==> src/rtl/ch_mute_seq_if.sv <==
// Channel sequencer bundle: receiver lock/rate, CSR volume and sample strobes in,
// per-channel reset, effective volume and state readback out.
interface ch_mute_seq_if #(
  parameter int unsigned NUM_CH    = 2,
  parameter int unsigned NUM_RATE  = 5,
  parameter int unsigned VOL_WIDTH = 32
);
  logic [NUM_CH-1:0]           locked_i;
  logic [NUM_CH*NUM_RATE-1:0]  rate_i;
  logic [NUM_CH*VOL_WIDTH-1:0] vol_i;
  logic [NUM_CH-1:0]           tick_i;
  logic [NUM_CH-1:0]           rst_ch_o;
  logic [NUM_CH*VOL_WIDTH-1:0] vol_o;
  logic [NUM_CH*3-1:0]         state_o;

  modport master (
    output locked_i, rate_i, vol_i, tick_i,
    input  rst_ch_o, vol_o, state_o
  );

  modport slave (
    input  locked_i, rate_i, vol_i, tick_i,
    output rst_ch_o, vol_o, state_o
  );
endinterface

==> src/rtl/ch_mute_seq.sv <==
// Per-channel start-up/shut-down sequencer: holds a channel in reset until locked,
// settles, ramps volume up to the CSR target and fades it out on a rate change.
module ch_mute_seq #(
  parameter int unsigned           NUM_CH        = 2,
  parameter int unsigned           NUM_RATE      = 5,
  parameter int unsigned           VOL_WIDTH     = 32,
  parameter int unsigned           SETTLE_CYCLES = 65536,
  parameter logic [VOL_WIDTH-1:0]  RAMP_STEP     = VOL_WIDTH'(32'h0008_0000)
) (
  input  logic          clk,
  input  logic          rst,
  ch_mute_seq_if.slave  bus
);

  localparam int unsigned    CW          = (SETTLE_CYCLES > 1) ? $clog2(SETTLE_CYCLES) : 1;
  localparam logic [CW-1:0]  SETTLE_LAST = CW'(SETTLE_CYCLES - 1);

  typedef enum logic [2:0] {
    S_IDLE   = 3'd0,
    S_SETTLE = 3'd1,
    S_RAMP   = 3'd2,
    S_RUN    = 3'd3,
    S_FADE   = 3'd4
  } state_t;

  for (genvar g = 0; g < NUM_CH; g++) begin : g_ch
    state_t               st_q, st_d;
    logic [NUM_RATE-1:0]  rate_q, rate_d, rate;
    logic [CW-1:0]        cnt_q, cnt_d;
    logic [VOL_WIDTH-1:0] vol_q, vol_d, tgt;
    logic [VOL_WIDTH:0]   nxt;
    logic                 rst_q, locked, tick;

    assign locked = bus.locked_i[g];
    assign tick   = bus.tick_i[g];
    assign rate   = bus.rate_i[g*NUM_RATE +: NUM_RATE];
    assign tgt    = bus.vol_i[g*VOL_WIDTH +: VOL_WIDTH];
    // One extra bit so the ramp increment can be compared without wrapping.
    assign nxt    = {1'b0, vol_q} + {1'b0, RAMP_STEP};

    always_ff @(posedge clk) begin
      if (rst) begin
        st_q   <= S_IDLE;
        rate_q <= '0;
        cnt_q  <= '0;
        vol_q  <= '0;
        rst_q  <= 1'b1;
      end else begin
        st_q   <= st_d;
        rate_q <= rate_d;
        cnt_q  <= cnt_d;
        vol_q  <= vol_d;
        rst_q  <= (st_d == S_IDLE);
      end
    end

    always_comb begin
      st_d   = st_q;
      rate_d = rate_q;
      cnt_d  = cnt_q;
      vol_d  = vol_q;
      unique case (st_q)
        S_IDLE: begin
          vol_d = '0;
          if (locked && (rate != '0)) begin
            st_d   = S_SETTLE;
            rate_d = rate;
            cnt_d  = '0;
          end
        end
        S_SETTLE: begin
          vol_d = '0;
          cnt_d = cnt_q + CW'(1);
          if (!locked || (rate != rate_q)) st_d = S_IDLE;
          else if (cnt_q == SETTLE_LAST)   st_d = S_RAMP;
        end
        S_RAMP: begin
          if (!locked) begin
            st_d  = S_IDLE;
            vol_d = '0;
          end else if (rate != rate_q) begin
            st_d = S_FADE;
          end else if (tick) begin
            if (nxt >= {1'b0, tgt}) begin
              vol_d = tgt;
              st_d  = S_RUN;
            end else begin
              vol_d = nxt[VOL_WIDTH-1:0];
            end
          end else if (tgt <= vol_q) begin
            vol_d = tgt;
            st_d  = S_RUN;
          end
        end
        S_RUN: begin
          if (!locked) begin
            st_d  = S_IDLE;
            vol_d = '0;
          end else if (rate != rate_q) begin
            st_d = S_FADE;
          end else begin
            vol_d = tgt;
          end
        end
        S_FADE: begin
          // Rate changes are ignored here; the fade completes and IDLE re-latches.
          if (!locked) begin
            st_d  = S_IDLE;
            vol_d = '0;
          end else if (tick) begin
            if (vol_q <= RAMP_STEP) begin
              vol_d = '0;
              st_d  = S_IDLE;
            end else begin
              vol_d = vol_q - RAMP_STEP;
            end
          end
        end
        default: begin
          st_d  = S_IDLE;
          vol_d = '0;
        end
      endcase
    end

    assign bus.rst_ch_o[g]                    = rst_q;
    assign bus.vol_o[g*VOL_WIDTH +: VOL_WIDTH] = vol_q;
    assign bus.state_o[g*3 +: 3]              = st_q;
  end

endmodule

==> src/flat_wrapper.sv <==
// flat-port wrapper written by rule: the top's interface ports become plain ports
module ch_mute_seq_flat 
#(
  parameter int unsigned           NUM_CH        = 2,
  parameter int unsigned           NUM_RATE      = 5,
  parameter int unsigned           VOL_WIDTH     = 32,
  parameter int unsigned           SETTLE_CYCLES = 65536,
  parameter logic [VOL_WIDTH-1:0]  RAMP_STEP     = VOL_WIDTH'(32'h0008_0000)
)
  (clk, rst, bus_locked_i, bus_rate_i, bus_vol_i, bus_tick_i, bus_rst_ch_o, bus_vol_o, bus_state_o);
  ch_mute_seq_if #(.NUM_CH(NUM_CH), .NUM_RATE(NUM_RATE), .VOL_WIDTH(VOL_WIDTH)) bus_i ();
  input  logic clk;
  input  logic rst;
  input wire logic [$bits(bus_i.locked_i)-1:0] bus_locked_i;
  input wire logic [$bits(bus_i.rate_i)-1:0] bus_rate_i;
  input wire logic [$bits(bus_i.vol_i)-1:0] bus_vol_i;
  input wire logic [$bits(bus_i.tick_i)-1:0] bus_tick_i;
  output wire logic [$bits(bus_i.rst_ch_o)-1:0] bus_rst_ch_o;
  output wire logic [$bits(bus_i.vol_o)-1:0] bus_vol_o;
  output wire logic [$bits(bus_i.state_o)-1:0] bus_state_o;
  assign bus_i.locked_i = bus_locked_i;
  assign bus_i.rate_i = bus_rate_i;
  assign bus_i.vol_i = bus_vol_i;
  assign bus_i.tick_i = bus_tick_i;
  assign bus_rst_ch_o = bus_i.rst_ch_o;
  assign bus_vol_o = bus_i.vol_o;
  assign bus_state_o = bus_i.state_o;
  ch_mute_seq #(.NUM_CH(NUM_CH), .NUM_RATE(NUM_RATE), .VOL_WIDTH(VOL_WIDTH), .SETTLE_CYCLES(SETTLE_CYCLES), .RAMP_STEP(RAMP_STEP)) u_core (.clk(clk), .rst(rst), .bus(bus_i));
endmodule
==> config.mk <==
export PLATFORM = asap7
export DESIGN_NAME = ch_mute_seq_flat
export DESIGN_NICKNAME = d
export VERILOG_FILES = /design/src/rtl/ch_mute_seq_if.sv /design/src/rtl/ch_mute_seq.sv /design/src/flat_wrapper.sv
export SDC_FILE = /design/constraint.sdc
export NUM_CORES = 1
export LEC_CHECK = 0
export ABC_AREA = 0
export BUFFER_PORTS_ARGS = -buffer_cell BUFx2_ASAP7_75t_R
export CAP_MARGIN = 10
export CORE_UTILIZATION = 60
export CORNER = BC
export CTS_BUF_LIST = BUFx2_ASAP7_75t_R BUFx4_ASAP7_75t_R BUFx8_ASAP7_75t_R
export DETAILED_ROUTE_END_ITERATION = 7
export PLACE_DENSITY = 0.91
export SETUP_SLACK_MARGIN = 20.0
export SLEW_MARGIN = 30
export SYNTH_ARGS = -nofsm -noshare
export SYNTH_HDL_FRONTEND = slang
export SYNTH_SLANG_ARGS = --single-unit
==> constraint.sdc <==
# times in ps, capacitances in fF
create_clock -name clk -period 580 [get_ports clk]
set_input_delay 58 -clock clk [delete_from_list [all_inputs] [get_ports clk]]
set_output_delay 58 -clock clk [all_outputs]
set_load 2 [all_outputs]
==> run metrics, run 1 <==
commonest non-fill, non-tap cell in the layout BUFx2; Core Util, Final 66.1%; reg-to-reg setup timing slack 133 ps; Async SR Flop Fraction 0%; Int Pwr 0.506 mW; vias per cell 8.27; Final Hold Viols 0; I/O Pins 152; Cell Pwr Density 4340 nW/µm²; Post-CTS Setup Bufs 0; Initial Util 61.2%; Core Rows 58; Flop pwr share 42.7%; post-detail-place hpwl 2370 µm; cell area after synthesis 152 µm²; DR pass1 iterations 4; via count 12439; worst path required time 635 ps; Critical Path End Type register; total grt overflow 0; Wirelength per Cell 2.13 µm; max-slew violation count 0; Crit. Startpoint u_core.g_ch[0].vol_q[19]; layout cell share with drive strength beyond 1 38.3%; status completed; most frequent cells in the layout BUFx2, INVx1, DFFHQNx1; Max-Cap Viols 0; Highest Signal Layer M6; final setup vio count 0; worst min-delay path class primary input to register; Seq/Total Area, Yosys 21.9%; Longest Clk Path Bufs 2; crit path DAT 502 ps; RR Startpoint u_core.g_ch[0].vol_q[19]; leading area contributor after synthesis DFFHQNx1; WL final 3200 µm; pin count of the biggest net entering global routing 47; GPL Wtd Cong 0.586; Mapped Nets 1372; M2 WL 1120 µm; CP endpoint u_core.g_ch[0].vol_q[9]; Post-CTS Resized 0; Port Buf Inserts 151; Hold Buf Count CTS 0; Synth Instances 1292; synthesized flop and latch total 114; CTS root buf BUFx4; drt drc 0; nets@finish 1455; Clk pin slew, worst setup/hold paths 14 ps; Slew headroom 46.0%; Multi-input gate area 105 µm²; post-synth top area share 21.9%; vias in the first global route 11413; Crit Path Category register to register; fmax 2.24 GHz; htree depth 4; static leakage 114 nW; Setup TNS 0 ps; die footprint 320 µm²; M3 WL post-DR 1610 µm; switching power 0.204 mW; M4 WL 378 µm; Combinational Power Share 15.3%; Worst Reg-to-Reg Cells 10; Layout Area Growth over Synthesis 8.01%; Reg2Reg Capture Point u_core.g_ch[0].vol_q[9]; CP max FO 20; clock power share 42.0%; Synthesis Warnings 1; TritonCTS sink count 114; Worst Max-Slew Pin Slew 173 ps; die height 17.9 µm; period utilisation layout 77.1%; total track usage 11.8%; prevailing post-synth register cell DFFHQNx1; Register Area 33.2 µm²; switching part of the total 28.7%; Core ar. 248 µm²; post-route ant nets 0; Num CTS Buffers 17; Chip Width 17.9 µm; Yosys cell types 41; Layout Skew 4.52 ps; first-pass GRT wire length 5180 µm; CTS tree built; 1st-iter DRT viols 361; synthesized area per cell 0.117 µm²; top post-synthesis cells by area DFFHQNx1, XOR2x2, NAND2x1; Antenna Cells 0; unrepaired setup endpoints after global routing false; minimum clock period 447 ps; Worst-Skew Late Latency 59 ps; CP startpoint kind register; Max IR drop VDD 0.00190 V; fillers 1251
[sequential cells by signal, summed over array words and instances, names as in the netlist]
| register | count |
|---|---|
| u_core.g_ch.vol_q | 64 |
| u_core.g_ch.rst_q | 2 |
| u_core.g_ch.rate_q | 10 |
| u_core.g_ch.st_q | 6 |
| u_core.g_ch.cnt_q | 32 |
[kinds of logic (layout without fill, tap and decap cells)]
group,Yosys count,after routing,share of synthesized area [%]
buf+inv,242,338,9.06
fa+ha+maj,20,20,1.73
xor+xnor,99,99,10.5
simple gates,431,431,26.5
compound gates,386,386,30.3
flops,114,114,21.9
[through the flow]
step | hold WS (ps) | total power, mW | worst slack [ps] | cells | instance area, µm²
2_1_floorplan | 41.7 | 0.393 | 222 | 1292 | 152
3_3_place_gp | 44.1 | 0.420 | 143 | 1472 | 159
3_5_place_dp | 43.5 | 0.421 | 140 | 1472 | 159
4_1_cts | 4.39 | 0.711 | 143 | 1504 | 164
5_1_grt | 3.16 | 0.726 | 124 | 1504 | 164
6_report | 6.13 | 0.710 | 133 | 1504 | 164
[worst min-delay path by stage]
stage	from	to	slack, ps	cells past startpoint
floorplan	u_core.g_ch[1].cnt_q[12]	u_core.g_ch[1].cnt_q[12]	42	1
global placement	u_core.g_ch[1].cnt_q[12]	u_core.g_ch[1].cnt_q[12]	44	1
detailed placement	u_core.g_ch[1].cnt_q[12]	u_core.g_ch[1].cnt_q[12]	44	1
CTS	rst	u_core.g_ch[1].vol_q[1]	4	2
global route	rst	u_core.g_ch[1].vol_q[1]	3	2
finish	rst	u_core.g_ch[1].vol_q[1]	6	2
[synth_stat cells (all sizes together), types with 34 or more instances]
cell type,count
OR3,58
AND2,64
AO21,78
BUF,94
OA211,56
DFFHQN,114
XOR2,59
NAND2,79
OR2,38
AOI21,52
XNOR2,40
OAI21,45
INV,148
OR4,38
AND3,62
AO221,34
AND4,35
[worst max-delay path: stages (launching register included)]
cell and delay [ps]:
DFFHQNx1 80, OR4x1 50, OR4x1 49, OR3x2 36, MAJx2 21, OA211x2 25, OA31x2 20, OA211x2 45
NOR3x2 34, INVx2 35, AO32x2 35
[layer usage]
layer | track usage (%) | up-vias
M2 | 26.9 | 6646
M7 | 0 | -
M6 | 0 | 0
M3 | 24.7 | 861
M5 | 2.42 | 2
M4 | 3.18 | 121
M1 | - | 4809
[layout make-up]
type / instances / share of cell area, %
flip-flops and latches: 114 / 20.3
clock buffers: 18 / 1.88
well taps: 116 / 2.07
clock inverters: 14 / 0.802
multi-input cells: 936 / 63.9
repair buffers: 158 / 7.10
inverters: 148 / 3.96
[power by group through the flow]
stage | combinational, mW | clock (mW) | sequential, mW
floorplan | 0.0804 | 0 | 0.312
global placement | 0.107 | 0 | 0.313
detailed placement | 0.108 | 0 | 0.313
CTS | 0.108 | 0.300 | 0.303
global route | 0.113 | 0.309 | 0.303
finish | 0.109 | 0.298 | 0.303
Power figures use the tool's default switching activity.
==> inputs of run 2 (changes only) <==
--- a/config.mk
+++ b/config.mk
@@ -5,14 +5,14 @@
 export SDC_FILE = /design/constraint.sdc
 export NUM_CORES = 1
 export LEC_CHECK = 0
-export ABC_AREA = 0
+export ABC_AREA = 1
 export BUFFER_PORTS_ARGS = -buffer_cell BUFx2_ASAP7_75t_R
 export CAP_MARGIN = 10
 export CORE_UTILIZATION = 60
 export CORNER = BC
 export CTS_BUF_LIST = BUFx2_ASAP7_75t_R BUFx4_ASAP7_75t_R BUFx8_ASAP7_75t_R
 export DETAILED_ROUTE_END_ITERATION = 7
-export PLACE_DENSITY = 0.91
+export PLACE_DENSITY = 0.9
 export SETUP_SLACK_MARGIN = 20.0
 export SLEW_MARGIN = 30
 export SYNTH_ARGS = -nofsm -noshare
==> constraint.sdc (replaced) <==
# times in ps, capacitances in fF
create_clock -name clk -period 445 [get_ports clk]
set_input_delay 44.5 -clock clk [delete_from_list [all_inputs] [get_ports clk]]
set_output_delay 44.5 -clock clk [all_outputs]
set_load 2 [all_outputs]
==> run metrics, run 2 <==
DR pass1 iterations 4 (unchanged); die footprint 344 µm² (was 320 µm²); fmax 2.59 GHz (was 2.24 GHz); design area 179 µm² (was 164 µm²); nets@finish 1677 (was 1455); minimum clock period 387 ps (was 447 ps); biggest regs u_core.g_ch.vol_q (64), u_core.g_ch.cnt_q (32), u_core.g_ch.rate_q (10) (unchanged); Layout Skew 4.82 ps (was 4.52 ps); Setup TNS 0 ps (unchanged); CP endpoint u_core.g_ch[1].vol_q[12] (was u_core.g_ch[0].vol_q[9]); cell area after synthesis 164 µm² (was 152 µm²); Buffers & Inverters on Critical Path 1 (unchanged); unrepaired setup endpoints after global routing false (unchanged); Reg2Reg Capture Point u_core.g_ch[1].vol_q[12] (was u_core.g_ch[0].vol_q[9]); Final Hold Viols 0 (unchanged); largest register by flop count u_core.g_ch.vol_q (unchanged); Wirelength per Cell 1.98 µm (was 2.13 µm); max incr delay on CP 71 ps (was 80 ps); Async SR Flop Fraction 0% (unchanged); 1st-iter DRT viols 230 (was 361); Place WS 66.6 ps (was 140 ps); Critical Path End Type register (unchanged); total grt overflow 0 (unchanged); max-slew violation count 0 (unchanged); layout cell share with drive strength beyond 1 29.6% (was 38.3%); Max IR drop VDD 0.00272 V (was 0.00190 V); CP max FO 11 (was 20); GPL Wtd Cong 0.576 (was 0.586); placed instance area 173 µm² (was 159 µm²); Core Rows 60 (was 58); CP dominant cell by count NOR3x2; most frequent cells in the layout INVx1, NAND2x1, NOR2x1 (was BUFx2, INVx1, DFFHQNx1); max reg flops 64 (unchanged); reg-to-reg setup timing slack 58 ps (was 133 ps); Cell Pwr Density 5230 nW/µm² (was 4340 nW/µm²); Mapped Nets 1561 (was 1372); die height 18.5 µm (was 17.9 µm); Max-Cap Viols 0 (unchanged); CP startpoint kind register (unchanged); final hold slack 6.53 ps (was 6.13 ps); post-synth top area share 20.3% (was 21.9%); cell family with most CP delay simple AND/OR/NAND/NOR gates (unchanged); Critical Path Stages 14 (was 10); crit path DAT 430 ps (was 502 ps); post-route ant nets 0 (unchanged); CTS tree built (unchanged); worst path required time 488 ps (was 635 ps); Post-CTS Setup Bufs 0 (unchanged); Initial Util 61.5% (was 61.2%); via count 12762 (was 12439); Chip Width 18.5 µm (was 17.9 µm); CTS root buf BUFx4 (unchanged); Worst Max-Slew Pin Slew 174 ps (was 173 ps); htree depth 4 (unchanged); commonest non-fill, non-tap cell in the layout INVx1 (was BUFx2); setup ws final 58.5 ps (was 133 ps); Synthesis Warnings 1 (unchanged); Slew headroom 45.5% (was 46.0%); Port Buf Inserts 151 (unchanged); synthesized flop and latch total 114 (unchanged); period utilisation layout 86.9% (was 77.1%); Layout Area Growth over Synthesis 8.89% (was 8.01%); vias per cell 7.38 (was 8.27); slowest CP cell DFFHQNx1 (unchanged); total track usage 12.1% (was 11.8%); synthesized area per cell 0.111 µm² (was 0.117 µm²); Num CTS Buffers 17 (unchanged); Crit. Startpoint u_core.g_ch[1].vol_q[21] (was u_core.g_ch[0].vol_q[19]); Seq/Total Area, Yosys 20.3% (was 21.9%); Longest Clk Path Bufs 2 (unchanged); post-detail-place hpwl 2650 µm (was 2370 µm); Antenna Cells 0 (unchanged); vias in the first global route 12136 (was 11413); Crit Path Category register to register (unchanged); worst min-delay path class primary input to register (unchanged); Core Util, Final 67.0% (was 66.1%); final setup vio count 0 (unchanged); WL final 3430 µm (was 3200 µm); TritonCTS sink count 114 (unchanged); I/O Pins 152 (unchanged); pin count of the biggest net entering global routing 64 (was 47); most common cell in the netlist INVx1 (unchanged); Yosys cell types 42 (was 41); drt drc 0 (unchanged); Clk pin slew, worst setup/hold paths 14 ps (about the same); static leakage 120 nW (was 114 nW); Core ar. 267 µm² (was 248 µm²); first-pass GRT wire length 5570 µm (was 5180 µm); crit-path cells NOR3x2 -> NAND2x2 -> NOR2x2 -> NAND2x1 -> XOR2x2 -> XOR2x1 -> NOR2x1 -> NAND2x1 -> AOI21x1 -> NOR3x2 -> NOR3x2 -> BUFx6f -> NAND2x2 -> AOI21x1 (was OR4x1 -> OR4x1 -> OR3x2 -> MAJx2 -> OA211x2 -> OA31x2 -> OA211x2 -> NOR3x2 -> INVx2 -> AO32x2); Post-synth top cells INVx1, NAND2x1, NOR2x1, AOI21x1, DFFHQNx1 (was INVx1, DFFHQNx1, BUFx2, NAND2x1, AO21x1); Post-CTS Resized 0 (unchanged); RR Startpoint u_core.g_ch[1].vol_q[21] (was u_core.g_ch[0].vol_q[19]); top post-synthesis cells by area DFFHQNx1, AOI21x1, NAND2x1 (was DFFHQNx1, XOR2x2, NAND2x1); Hold Buf Count CTS 0 (unchanged); prevailing post-synth register cell DFFHQNx1 (unchanged); Synth Instances 1481 (was 1292); status completed (unchanged); leading area contributor after synthesis DFFHQNx1 (unchanged); Worst-Skew Late Latency 59 ps (about the same); Worst Reg-to-Reg Cells 14 (was 10)
## run 2: cell count changes after synthesis, sizes merged, moves of 26 or more
cell | previous run | this run
NAND2 | 79 | 195
NOR2 | 27 | 187
OR4 | 38 | 10
OR3 | 58 | 4
AOI21 | 52 | 137
INV | 148 | 240
XNOR2 | 40 | 14
OR2 | 38 | 5
AO221 | 34 | 0
## run 2: power breakdown
part	leakage [nW]	switching (mW)	total [mW]	internal, mW
registers	18.7	0.00359	0.395	0.392
clock network	3.59	0.180	0.387	0.207
logic	98.1	0.0856	0.153	0.0676
total	120	0.269	0.935	0.666
## run 2: worst min-delay path by stage
stage / start / endpoint / slack, ps / cells after the start
global route: bus_vol_i[21] / u_core.g_ch[0].vol_q[21] / 4 / 3
detailed placement: u_core.g_ch[0].cnt_q[3] / u_core.g_ch[0].cnt_q[3] / 45 / 1
global placement: u_core.g_ch[0].cnt_q[3] / u_core.g_ch[0].cnt_q[3] / 44 / 1
CTS: bus_vol_i[21] / u_core.g_ch[0].vol_q[21] / 5 / 3
floorplan: u_core.g_ch[0].cnt_q[3] / u_core.g_ch[0].cnt_q[3] / 43 / 1
finish: bus_vol_i[51] / u_core.g_ch[1].vol_q[19] / 7 / 3
## run 2: area by class of cell
| class | instances | area (µm²) |
|---|---|---|
| fillers | 1360 | 88.1 |
| clock inverters | 12 | 1.01 |
| repair buffers | 166 | 13.0 |
| well taps | 120 | 3.50 |
| inverters | 240 | 10.8 |
| clock buffers | 20 | 3.32 |
| flip-flops and latches | 114 | 33.2 |
| multi-input cells | 1058 | 114 |
## run 2: logic make-up (layout without fill, tap and decap cells)
| group | Yosys count | in the layout | share of synthesized area, % |
|---|---|---|---|
| compound gates | 404 | 404 | 28.2 |
| xor+xnor | 57 | 57 | 5.60 |
| fa+ha+maj | 23 | 23 | 1.84 |
| buf+inv | 309 | 438 | 10.4 |
| flops | 114 | 114 | 20.3 |
| simple gates | 574 | 574 | 33.8 |
## run 2: worst register-to-register path, stage by stage (launching register included)
cell and delay (ps):
DFFHQNx1 71, NOR3x2 35, NAND2x2 24, NOR2x2 12, NAND2x1 17, XOR2x2 29, XOR2x1 20, NOR2x1 12
NAND2x1 9, AOI21x1 22, NOR3x2 30, NOR3x2 38, BUFx6f 31, NAND2x2 13, AOI21x1 9
## run 2: per-layer routing
layer | track usage (%) | routed length, µm
M6 | 0 | 0
M4 | 2.96 | 379
M2 | 26.4 | 1190
M5 | 2.70 | 113
M7 | 0 | 0
M3 | 26.3 | 1750
## run 2: metrics by stage
stage	std cells	power, mW
2_1_floorplan	1481	0.522
3_3_place_gp	1694	0.556
3_5_place_dp	1694	0.558
4_1_cts	1726	0.935
5_1_grt	1730	0.956
6_report	1730	0.935
